File: config.mk
export PLATFORM = ihp-sg13g2
export DESIGN_NAME = status_event_bank_flat
export DESIGN_NICKNAME = d
export VERILOG_FILES = /design/src/rtl/status_event_bank_if.sv /design/src/rtl/status_event_bank.sv /design/src/flat_wrapper.sv
export SDC_FILE = /design/constraint.sdc
export NUM_CORES = 1
export LEC_CHECK = 0
export ABC_AREA = 1
export BUFFER_PORTS_ARGS = -buffer_cell sg13g2_buf_2
export CAP_MARGIN = 25
export CORE_MARGIN = 30
export CORE_UTILIZATION = 45
export DETAILED_ROUTE_END_ITERATION = 10
export PLACE_DENSITY_LB_ADDON = 0.08
export SLEW_MARGIN = 0
export SYNTH_ARGS = -nofsm -noshare
export SYNTH_HDL_FRONTEND = slang
export SYNTH_SLANG_ARGS = --single-unit
File: constraint.sdc
create_clock -name Clock -period 1.4 [get_ports Clock]
set_input_delay 0.28 -clock Clock [delete_from_list [all_inputs] [get_ports Clock]]
set_output_delay 0.28 -clock Clock [all_outputs]
set_load 0.02 [all_outputs]
File: src/rtl/status_event_bank_if.sv
// Processor register bus for status_event_bank: select, read/write strobes,
// register index, write data and registered read data.
interface status_event_bank_if #(
   parameter int NUM_CHANNELS = 4,
   parameter int DATA_WIDTH   = 32
);
   localparam int ADDR_WIDTH = $clog2(NUM_CHANNELS + 2);

   logic                  Sys_RegSelect;
   logic                  Sys_RdEn;
   logic                  Sys_WrEn;
   logic [ADDR_WIDTH-1:0] Sys_Addr;
   logic [DATA_WIDTH-1:0] Sys_WrData;
   logic [DATA_WIDTH-1:0] Sys_RdData;

   modport master (
      output Sys_RegSelect, Sys_RdEn, Sys_WrEn, Sys_Addr, Sys_WrData,
      input  Sys_RdData
   );

   modport slave (
      input  Sys_RegSelect, Sys_RdEn, Sys_WrEn, Sys_Addr, Sys_WrData,
      output Sys_RdData
   );
endinterface

File: src/rtl/status_event_bank.sv
// Multi-channel event status block: saturating per-channel counters with
// overflow flags, sticky W1C status word, interrupt enable and registered Irq.
module status_event_bank #(
   parameter int                    NUM_CHANNELS = 4,
   parameter int                    COUNT_WIDTH  = 8,
   parameter int                    DATA_WIDTH   = 32,
   parameter logic [NUM_CHANNELS-1:0] CLEAR_MASK = '1
) (
   input  logic                    Clock,
   input  logic                    Reset,
   status_event_bank_if.slave      sys,
   input  logic [NUM_CHANNELS-1:0] Evt_Pulse,
   output logic                    Irq
);
   localparam int ADDR_WIDTH = $clog2(NUM_CHANNELS + 2);
   localparam logic [ADDR_WIDTH-1:0] STATUS_IDX = ADDR_WIDTH'(NUM_CHANNELS);
   localparam logic [ADDR_WIDTH-1:0] IEN_IDX    = ADDR_WIDTH'(NUM_CHANNELS + 1);

   logic [COUNT_WIDTH-1:0]  cnt_q [NUM_CHANNELS];
   logic [COUNT_WIDTH-1:0]  cnt_d [NUM_CHANNELS];
   logic [NUM_CHANNELS-1:0] ovf_q, ovf_d;
   logic [NUM_CHANNELS-1:0] stat_q, stat_d;
   logic [NUM_CHANNELS-1:0] ien_q, ien_d;
   logic [DATA_WIDTH-1:0]   rdata_q, rdata_d;
   logic                    irq_q, irq_d;

   logic                    rd_fire, wr_fire;
   logic [DATA_WIDTH-1:0]   rd_word;
   logic [NUM_CHANNELS-1:0] w1c;
   logic [COUNT_WIDTH-1:0]  base;
   logic                    clr;

   // A write wins over a simultaneous read: the read neither clears nor returns data.
   assign rd_fire = sys.Sys_RegSelect & sys.Sys_RdEn & ~sys.Sys_WrEn;
   assign wr_fire = sys.Sys_RegSelect & sys.Sys_WrEn;

   always_comb begin
      rd_word = '0;
      for (int c = 0; c < NUM_CHANNELS; c++) begin
         if (sys.Sys_Addr == ADDR_WIDTH'(c)) begin
            rd_word[COUNT_WIDTH-1:0] = cnt_q[c];
            rd_word[DATA_WIDTH-1]    = ovf_q[c];
         end
      end
      if (sys.Sys_Addr == STATUS_IDX) rd_word[NUM_CHANNELS-1:0] = stat_q;
      if (sys.Sys_Addr == IEN_IDX)    rd_word[NUM_CHANNELS-1:0] = ien_q;
   end

   always_comb begin
      base  = '0;
      clr   = 1'b0;
      ovf_d = ovf_q;
      for (int c = 0; c < NUM_CHANNELS; c++) begin
         cnt_d[c] = cnt_q[c];
         clr      = rd_fire && (sys.Sys_Addr == ADDR_WIDTH'(c)) && CLEAR_MASK[c];
         base     = clr ? '0 : cnt_q[c];
         ovf_d[c] = clr ? 1'b0 : ovf_q[c];
         if (Evt_Pulse[c]) begin
            if (base != {COUNT_WIDTH{1'b1}}) cnt_d[c] = base + 1'b1;
            else begin
               cnt_d[c] = base;
               ovf_d[c] = 1'b1;
            end
         end else begin
            cnt_d[c] = base;
         end
      end
   end

   always_comb begin
      w1c     = (wr_fire && sys.Sys_Addr == STATUS_IDX) ? sys.Sys_WrData[NUM_CHANNELS-1:0] : '0;
      stat_d  = (stat_q & ~w1c) | Evt_Pulse;
      ien_d   = (wr_fire && sys.Sys_Addr == IEN_IDX) ? sys.Sys_WrData[NUM_CHANNELS-1:0] : ien_q;
      rdata_d = rd_fire ? rd_word : rdata_q;
      irq_d   = |(stat_d & ien_d);
   end

   always_ff @(posedge Clock or negedge Reset) begin
      if (!Reset) begin
         cnt_q   <= '{default: '0};
         ovf_q   <= '0;
         stat_q  <= '0;
         ien_q   <= '0;
         rdata_q <= '0;
         irq_q   <= 1'b0;
      end else begin
         cnt_q   <= cnt_d;
         ovf_q   <= ovf_d;
         stat_q  <= stat_d;
         ien_q   <= ien_d;
         rdata_q <= rdata_d;
         irq_q   <= irq_d;
      end
   end

   assign sys.Sys_RdData = rdata_q;
   assign Irq            = irq_q;
endmodule

File: src/flat_wrapper.sv
// flat-port wrapper written by rule: the top's interface ports become plain ports
module status_event_bank_flat 
#(
   parameter int                    NUM_CHANNELS = 4,
   parameter int                    COUNT_WIDTH  = 8,
   parameter int                    DATA_WIDTH   = 32,
   parameter logic [NUM_CHANNELS-1:0] CLEAR_MASK = '1
)
  (Clock, Reset, Evt_Pulse, Irq, sys_Sys_RegSelect, sys_Sys_RdEn, sys_Sys_WrEn, sys_Sys_Addr, sys_Sys_WrData, sys_Sys_RdData);
  status_event_bank_if #(.NUM_CHANNELS(NUM_CHANNELS), .DATA_WIDTH(DATA_WIDTH)) sys_i ();
  input  logic Clock;
  input  logic Reset;
  input  logic [NUM_CHANNELS-1:0] Evt_Pulse;
  output logic Irq;
  input wire logic [$bits(sys_i.Sys_RegSelect)-1:0] sys_Sys_RegSelect;
  input wire logic [$bits(sys_i.Sys_RdEn)-1:0] sys_Sys_RdEn;
  input wire logic [$bits(sys_i.Sys_WrEn)-1:0] sys_Sys_WrEn;
  input wire logic [$bits(sys_i.Sys_Addr)-1:0] sys_Sys_Addr;
  input wire logic [$bits(sys_i.Sys_WrData)-1:0] sys_Sys_WrData;
  output wire logic [$bits(sys_i.Sys_RdData)-1:0] sys_Sys_RdData;
  assign sys_i.Sys_RegSelect = sys_Sys_RegSelect;
  assign sys_i.Sys_RdEn = sys_Sys_RdEn;
  assign sys_i.Sys_WrEn = sys_Sys_WrEn;
  assign sys_i.Sys_Addr = sys_Sys_Addr;
  assign sys_i.Sys_WrData = sys_Sys_WrData;
  assign sys_Sys_RdData = sys_i.Sys_RdData;
  status_event_bank #(.NUM_CHANNELS(NUM_CHANNELS), .COUNT_WIDTH(COUNT_WIDTH), .DATA_WIDTH(DATA_WIDTH), .CLEAR_MASK(CLEAR_MASK)) u_core (.Clock(Clock), .Reset(Reset), .sys(sys_i), .Evt_Pulse(Evt_Pulse), .Irq(Irq));
endmodule
### After elaboration in Yosys (flattened, before gate mapping)

Index checks and enable logic that the tools add are counted.

| operators by class | value |
|---|---|
| reduce and logical (&&, ||, !) cells | 8 |
| equal/unequal tests | 9 |
| multiplexer cells | 36 |
| bitwise operators | 8 |
| add/sub/neg operators | 4 |

Operators with widths:

| cell | count |
|---|---|
| $mux W8 | 16 |
| $add A8 B1 Y8 const B | 4 |
| $ne A8 B8 Y1 const B | 4 |
| $mux W1 | 16 |
| $mux W4 | 4 |
| $and A4 B4 Y4 | 2 |
| $eq A3 B2 Y1 const B | 2 |
| $eq A3 B3 Y1 const B | 2 |
| $logic_and A1 B1 Y1 | 6 |
| $not A4 Y4 | 1 |
| $or A4 B4 Y4 | 1 |
| $reduce_or A4 Y1 | 1 |
| $and A1 B1 Y1 | 3 |
| $eq A3 B1 Y1 const B | 1 |
| $logic_not A3 Y1 | 1 |
| $not A1 Y1 | 1 |

| word-level totals | value |
|---|---|
| register bits after elaboration | 54 |
| input port bits | 44 |
| output and inout bits | 33 |
| word-level logic and storage cells | 74 |

### Logic depth before layout (Yosys ltp)

Gate-level depths: netlist (run 1).

| logic depth | value |
|---|---|
| depth after elaboration | 8 |
| gate-level depth with buffers | 11 |
| mapped depth without buffers | 11 |

### Worst setup path before layout (run 1)

No wires, ideal clock.

| timing | value |
|---|---|
| kind | input to register |
| start | input sys_Sys_Addr[2] |
| end | register u_core.ovf_q[3] |
| library setup time | 127 ps |
| stages | 11 |
| buffers on the path | 1 |
| setup slack | 239 ps |
| data required time | 1273 ps |
| arrival time | 1033 ps |
| cells stage by stage | inv_4 -> nand2_2 -> nor2b_2 -> nand2_2 -> nand3_1 -> nor2_2 -> nand2_1 -> nor2b_2 -> nand3_1 -> buf_4 -> o21ai_1 |

| on the way | value |
|---|---|
| word-level cells in the longest chain between the ends | 6 |
| elaborated cells between the ends (all ways) | 7 |
| those cells by class | 2 x eq/ne; 4 x mux; 1 x reduce/logical |

RTL lines:

| what | RTL line | source |
|---|---|---|
| start: declaration | flat_wrapper.sv:18 | `input wire logic [$bits(sys_i.Sys_Addr)-1:0] sys_Sys_Addr;` |
| $eq A3 B2 Y1 * | status_event_bank.sv:55 | `clr = rd_fire && (sys.Sys_Addr == ADDR_WIDTH'(c)) && CLEAR_MASK[c];` |
| $logic_and A1 B1 Y1 * | status_event_bank.sv:55 |  |
| $mux W8 | status_event_bank.sv:56 | `base = clr ? '0 : cnt_q[c];` |
| $ne A8 B8 Y1 | status_event_bank.sv:59 | `if (base != {COUNT_WIDTH{1'b1}}) cnt_d[c] = base + 1'b1;` |
| $mux W1 | status_event_bank.sv:59 |  |
| $mux W1 * | status_event_bank.sv:58 | `if (Evt_Pulse[c]) begin` |
| net u_core.ovf_d[3] | status_event_bank.sv:21 | `logic [NUM_CHANNELS-1:0] ovf_q, ovf_d;` |
| end signal: assignment | status_event_bank.sv:88 | `ovf_q <= ovf_d;` |
| end: declaration | status_event_bank.sv:21 |  |

Mark *: on every way through the listed nets, which the timed path passes. The rest lies on a longest branch.
A chain may end at the register's enable or synchronous reset.

==> results of run 1 <==
-- routing by layer --
metal	track usage, %	vias up	share of wire [%]
Metal3	7.81	31	44
Metal4	0	0	1.9
Metal1	-	1254	-
Metal2	12.5	1023	54
Metal5	0	-	0
-- area by class of cell --
type | instances | share of cell area, %
inverters | 56 | 5.62
multi-input cells | 201 | 33.5
clock buffers | 9 | 2.32
clock inverters | 2 | 0.194
flip-flops and latches | 54 | 47.1
tie cells | 23 | 2.97
repair buffers | 57 | 8.27
-- cells by family (layout without fill, tap and decap cells) --
logic type | count (synthesis) | after routing | synth area share (%)
AO/OA/AOI/OAI | 85 | 85 | 17.3
AND/OR/NAND/NOR | 115 | 115 | 19.8
buffers and inverters | 82 | 124 | 10.1
other | 1 | 23 | 0.144
flip-flops | 54 | 54 | 52.4
XOR/XNOR | 1 | 1 | 0.287
-- synth_stat cells (3+ instances only) --
cell type   n  area [sq um]
dfrbpq_1   54          2650
inv_1      54           294
nand2_1    42           305
o21ai_1    39           354
buf_1      25           181
a22oi_1    18           195
a21oi_1    15           136
nor2_1     15           109
a221oi_1   12           174
nor2b_1    11          99.8
nand3_1    10          90.7
nor3_1      9          81.6
nand2b_1    7          63.5
nand2_2     6          65.3
nor2_2      5          54.4
and3_1      3          38.1
nor2b_2     3          38.1
-- where the power goes --
group,switching [mW],internal (mW)
clock,0.326,0.241
combinational,0.465,0.381
sequential,0.242,2.69
total,1.03,3.31
-- worst max path at each step --
stage	from	to	slack, ns	cells after the start
6_report	sys_Sys_Addr[2]	u_core.cnt_q[4]	0.26	10
3_5_place_dp	sys_Sys_Addr[2]	u_core.cnt_q[2]	0.01	10
2_1_floorplan	sys_Sys_Addr[2]	u_core.ovf_q[3]	0.24	11
4_1_cts	sys_Sys_Addr[2]	u_core.cnt_q[2]	0.26	10
5_1_grt	sys_Sys_Addr[2]	u_core.cnt_q[3]	0.15	10
3_3_place_gp	sys_Sys_Addr[2]	u_core.cnt_q[2]	0.009	10
-- state kept, by name (all words and copies together), names as in the netlist --
| register | count |
|---|---|
| u_core.Irq | 1 |
| u_core.stat_q | 4 |
| u_core.ien_q | 4 |
| u_core.cnt_q | 32 |
| u_core.sys.Sys_RdData | 9 |
| u_core.ovf_q | 4 |
==> results_dict.tcl, run 1 <==
set metrics [dict create \
    place_hpwl_microns 8380 \
    multi_input_area_sq_um 1890 \
    seq_area_sq_um 2650 \
    final_net_count 446 \
    cts_buffer_depth 2 \
    final_common_cell "inv_1" \
    track_usage_pct 4.95 \
    metal2Wirelength_microns 5520 \
    wl_metal3_microns 4420 \
    p_leak_nw 343 \
    wl_metal4_microns 195 \
    path_delay_family "simple AND/OR/NAND/NOR gates" \
    dieArea_sq_um 27500 \
    p_per_area_nw_per_um2 773 \
    antennaDiodeCount 0 \
    max_freq_ghz 0.880 \
    crit_arrival_ns 1.24 \
    critPathKind "in -> reg" \
    route.detailed.wl_per_inst_microns 25.2 \
    hold_viol_final 0 \
    finalCriticalPeriod_ns 1.14 \
    yosysSeqAreaShare_pct 52.4 \
    regToRegSetupSlack_ns 0.29 \
    ys.flop_type "dfrbpq_1" \
    fin_crit_sh_pct 81.2 \
    setup_tns_ns 0 \
    ys_seq_elements 54 \
    fin_area_sq_um 5620 \
    io_buffers 25 \
    syn_avg_cell_area_sq_um 14.9 \
    die_y_microns 166 \
    gp_congestion 0.504 \
    postPlaceCellArea_sq_um 5480 \
    clock-sinks 54 \
    rsz0062_at_grt "false" \
    vias 2308 \
    cp_max_fo 7 \
    final_cells 402 \
    cts_setup_buffers 0 \
    crit_buf_inv 3 \
    antenna_found_initial 0 \
    setup_ws_ns 0.263 \
    drtIter0Drc 130 \
    hold_ws_ns 0.236 \
    cp-start-kind "primary input" \
    viasPerCell 5.74 \
    ff2ff_path_depth 8 \
    drv_cap 0 \
    gr-total-overflow 0 \
    power.total_mw 4.34 \
    syn_area_sq_um 5050 \
    cts_resized 0 \
    postSynthCellCount 338 \
    yosysWarnings 1 \
    drive_above_1_share_pct 13.7 \
    ctsHoldBuffers 0 \
    peakVddDrop_mv 8.00 \
    skew_ns 0.00879 \
    status "finished, final reports clean" \
    cp_cell_sequence "buf_2 -> inv_4 -> nand2_2 -> nor2b_2 -> nand2_2 -> inv_1 -> nor2_1 -> nor2b_2 -> nand3_1 -> nand2_1" \
    hold_path_class "in -> async" \
    nFillCells 643 \
    clk_latency_ns 0.24 \
    die_x_microns 166 \
    clk_pin_slew_worst_paths_ns 0.06 \
    tap_cells 0 \
    tightestPinTransition_ns 0.275 \
    grt_pass1_vias 2333 \
    drc 0 \
    pin_count 77 \
    mostFrequentLayoutCells "inv_1, dfrbpq_1, nand2_1, o21ai_1, buf_1" \
    core-area_sq_um 10800 \
    rows 27 \
    finish.utilization_pct 52.1 \
    setup_violations 0 \
    numCtsBuffers 9 \
    slew_headroom_pct 89.0 \
    grt_pass1_wl_microns 15400 \
    pre_cts_ws_ns 0.0115 \
    ant_nets 0 \
    tritoncts "done" \
    start_util_pct 46.9 \
    crit_slowest_cell "nand3_1" \
    wl_microns 10100 \
    critPathCaptureType "register" \
    slew_viol_final 0 \
    area_growth_pct 11.3 \
    post-place-cells 391 \
    worst_path_largest_cell_delay_ns 0.25 \
    root_buffer "buf_4" \
    drv_fanout 0 \
    dr.pass1.iters 4 \
    cts_max_level 3 \
    worstPathRequired_ns 1.51 \
    r2r_start "u_core.cnt_q[24]" \
    r2r-end "u_core.cnt_q[29]" \
    ys_types 25 \
    grt_max_degree 9 \
]
Note: power is estimated with default switching activity, not from simulation.
==> run 2: changes to the inputs <==
- clock period: 1.4 -> 1 ns (I/O delays scaled with it)
==> run 2 against run 1 <==
Wire length is 12% higher. Clock power is 40% higher. Sequential power is 40% higher. Total power is 46% higher. Die area stayed put. Via count is 12% higher. Critical path type is now reg -> reg. Final area is 14% higher. First-iteration DRC count is 5.4% lower.
==> results_dict.tcl, run 2 (synthesis results as in run 1) <==
set metrics [dict create \
    die_x_microns 166 \
    clk_pin_slew_worst_paths_ns 0.05 \
    gr-total-overflow 0 \
    dieArea_sq_um 27500 \
    mostFrequentLayoutCells "buf_1, inv_1, dfrbpq_1, o21ai_1, buf_2" \
    io_buffers 25 \
    route.detailed.wl_per_inst_microns 23.8 \
    crit_path_frequent_cell "inv_2" \
    tritoncts "done" \
    pin_count 77 \
    final_net_count 519 \
    die_y_microns 166 \
    final_common_cell "buf_1" \
    regMostFlops "u_core.cnt_q" \
    fin_crit_sh_pct 96.8 \
    slew_viol_final 0 \
    antenna_found_initial 0 \
    status "finished, final reports clean" \
    power.total_mw 6.36 \
    crit_slowest_cell "dfrbpq_2" \
    rows 27 \
    slew_headroom_pct 91.0 \
    dr.pass1.iters 4 \
    finish.utilization_pct 59.2 \
    ctsHoldBuffers 0 \
    critPathKind "reg -> reg" \
    worstPathRequired_ns 1.11 \
    seq_area_sq_um 2650 \
    regToRegSetupSlack_ns 0.03 \
    path_delay_family "simple AND/OR/NAND/NOR gates" \
    drc 0 \
    max_freq_ghz 1.03 \
    area_growth_pct 26.4 \
    numCtsBuffers 9 \
    cts_max_level 3 \
    start_util_pct 46.9 \
    final_cells 475 \
    tightestPinTransition_ns 0.227 \
    drv_fanout 0 \
    setup_violations 0 \
    peakVddDrop_mv 13.6 \
    cp_max_fo 3 \
    clk_latency_ns 0.23 \
    gp_congestion 0.525 \
    grt_max_degree 9 \
    root_buffer "buf_4" \
    nFillCells 614 \
    ant_nets 0 \
    drv_cap 0 \
    grt_pass1_wl_microns 17400 \
    cp_cell_sequence "inv_2 -> nor3_2 -> nand4_1 -> nor2_2 -> inv_2 -> buf_1 -> o21ai_1" \
    cts_buffer_depth 2 \
    crit_arrival_ns 1.07 \
    track_usage_pct 5.49 \
    multi_input_area_sq_um 1990 \
    rsz0062_at_grt "true" \
    tap_cells 0 \
    hold_viol_final 0 \
    drtIter0Drc 123 \
    hold_path_class "in -> reg" \
    grt_pass1_vias 2659 \
    critPathCaptureType "register" \
    p_leak_nw 302 \
    skew_ns 0.00511 \
    viasPerCell 5.44 \
    setup_tns_ns 0 \
    finalCriticalPeriod_ns 0.968 \
    largest_reg_flops 32 \
    core-area_sq_um 10800 \
    post-place-cells 459 \
    worst_path_largest_cell_delay_ns 0.20 \
    vias 2584 \
    clock-sinks 54 \
    p_per_area_nw_per_um2 996 \
    cp-start-kind "register" \
    crit_buf_inv 3 \
    drive_above_1_share_pct 21.9 \
    antennaDiodeCount 0 \
    wl_microns 11300 \
    place_hpwl_microns 9270 \
]
## run 2: changes by cell type in the layout (fill, tap and decap cells not counted), moves of 5 or more
| cell | before | now |
|---|---|---|
| inv_1 | 56 | 50 |
| buf_4 | 9 | 15 |
| nand2_2 | 6 | 16 |
| nand2_1 | 42 | 32 |
| nor3_2 | 2 | 7 |
| buf_1 | 29 | 86 |
| nor3_1 | 9 | 4 |
| buf_2 | 28 | 35 |
| inv_2 | 0 | 6 |
## run 2: power breakdown
part | internal, mW | total [mW] | switching (mW)
Sequential | 3.77 | 4.09 | 0.315
Clock | 0.338 | 0.793 | 0.454
Combinational | 0.684 | 1.48 | 0.796
## run 2: worst paths after layout
kind	startpoint	to	cells past startpoint
worst min-delay path	Evt_Pulse[2]	u_core.cnt_q[8]	3
worst max register to register	u_core.cnt_q[8]	u_core.cnt_q[15]	7
min in group asynchronous	Reset	u_core.cnt_q[12]	1
worst min register to register	u_core.sys.Sys_RdData[6]	u_core.sys.Sys_RdData[6]	2
worst max-delay path	u_core.cnt_q[8]	u_core.cnt_q[15]	7
max in group asynchronous	Reset	u_core.ovf_q[1]	3
## run 2: worst register-to-register path, stage by stage (launching register included)
cell	delay (ns)
dfrbpq_2	0.20
inv_2	0.03
nor3_2	0.10
nand4_1	0.19
nor2_2	0.13
inv_2	0.06
buf_1	0.07
o21ai_1	0.07
## run 2: cell type report
| class | count | area share, % |
|---|---|---|
| flip-flops and latches | 54 | 41.6 |
| tie cells | 23 | 2.62 |
| clock buffers | 9 | 2.05 |
| inverters | 56 | 5.23 |
| repair buffers | 130 | 17.2 |
| clock inverters | 2 | 0.171 |
| multi-input cells | 201 | 31.1 |
## run 2: metrics by stage
stage	cell area [sq um]	hold WS [ns]	worst slack, ns
after floorplan	5260	0.276	-0.0726
after global placement	6120	0.289	-0.197
after detailed placement	6120	0.291	-0.214
after CTS	6280	0.154	-0.00108
after global routing	6380	0.153	-0.0563
final	6380	0.162	0.0319
## run 2: metal layers
metal / global-route usage, % / wire [microns]
Metal2: 14.1 / 6290
Metal3: 8.47 / 4830
Metal4: 0 / 189
Metal5: 0 / 0
## run 2: timing repair
action	in CTS	in global routing
hold endpoints to repair	0	0
gates resized for setup	2	24
pin swaps	3	12
setup endpoints to repair	7	38
setup buffers	2	4
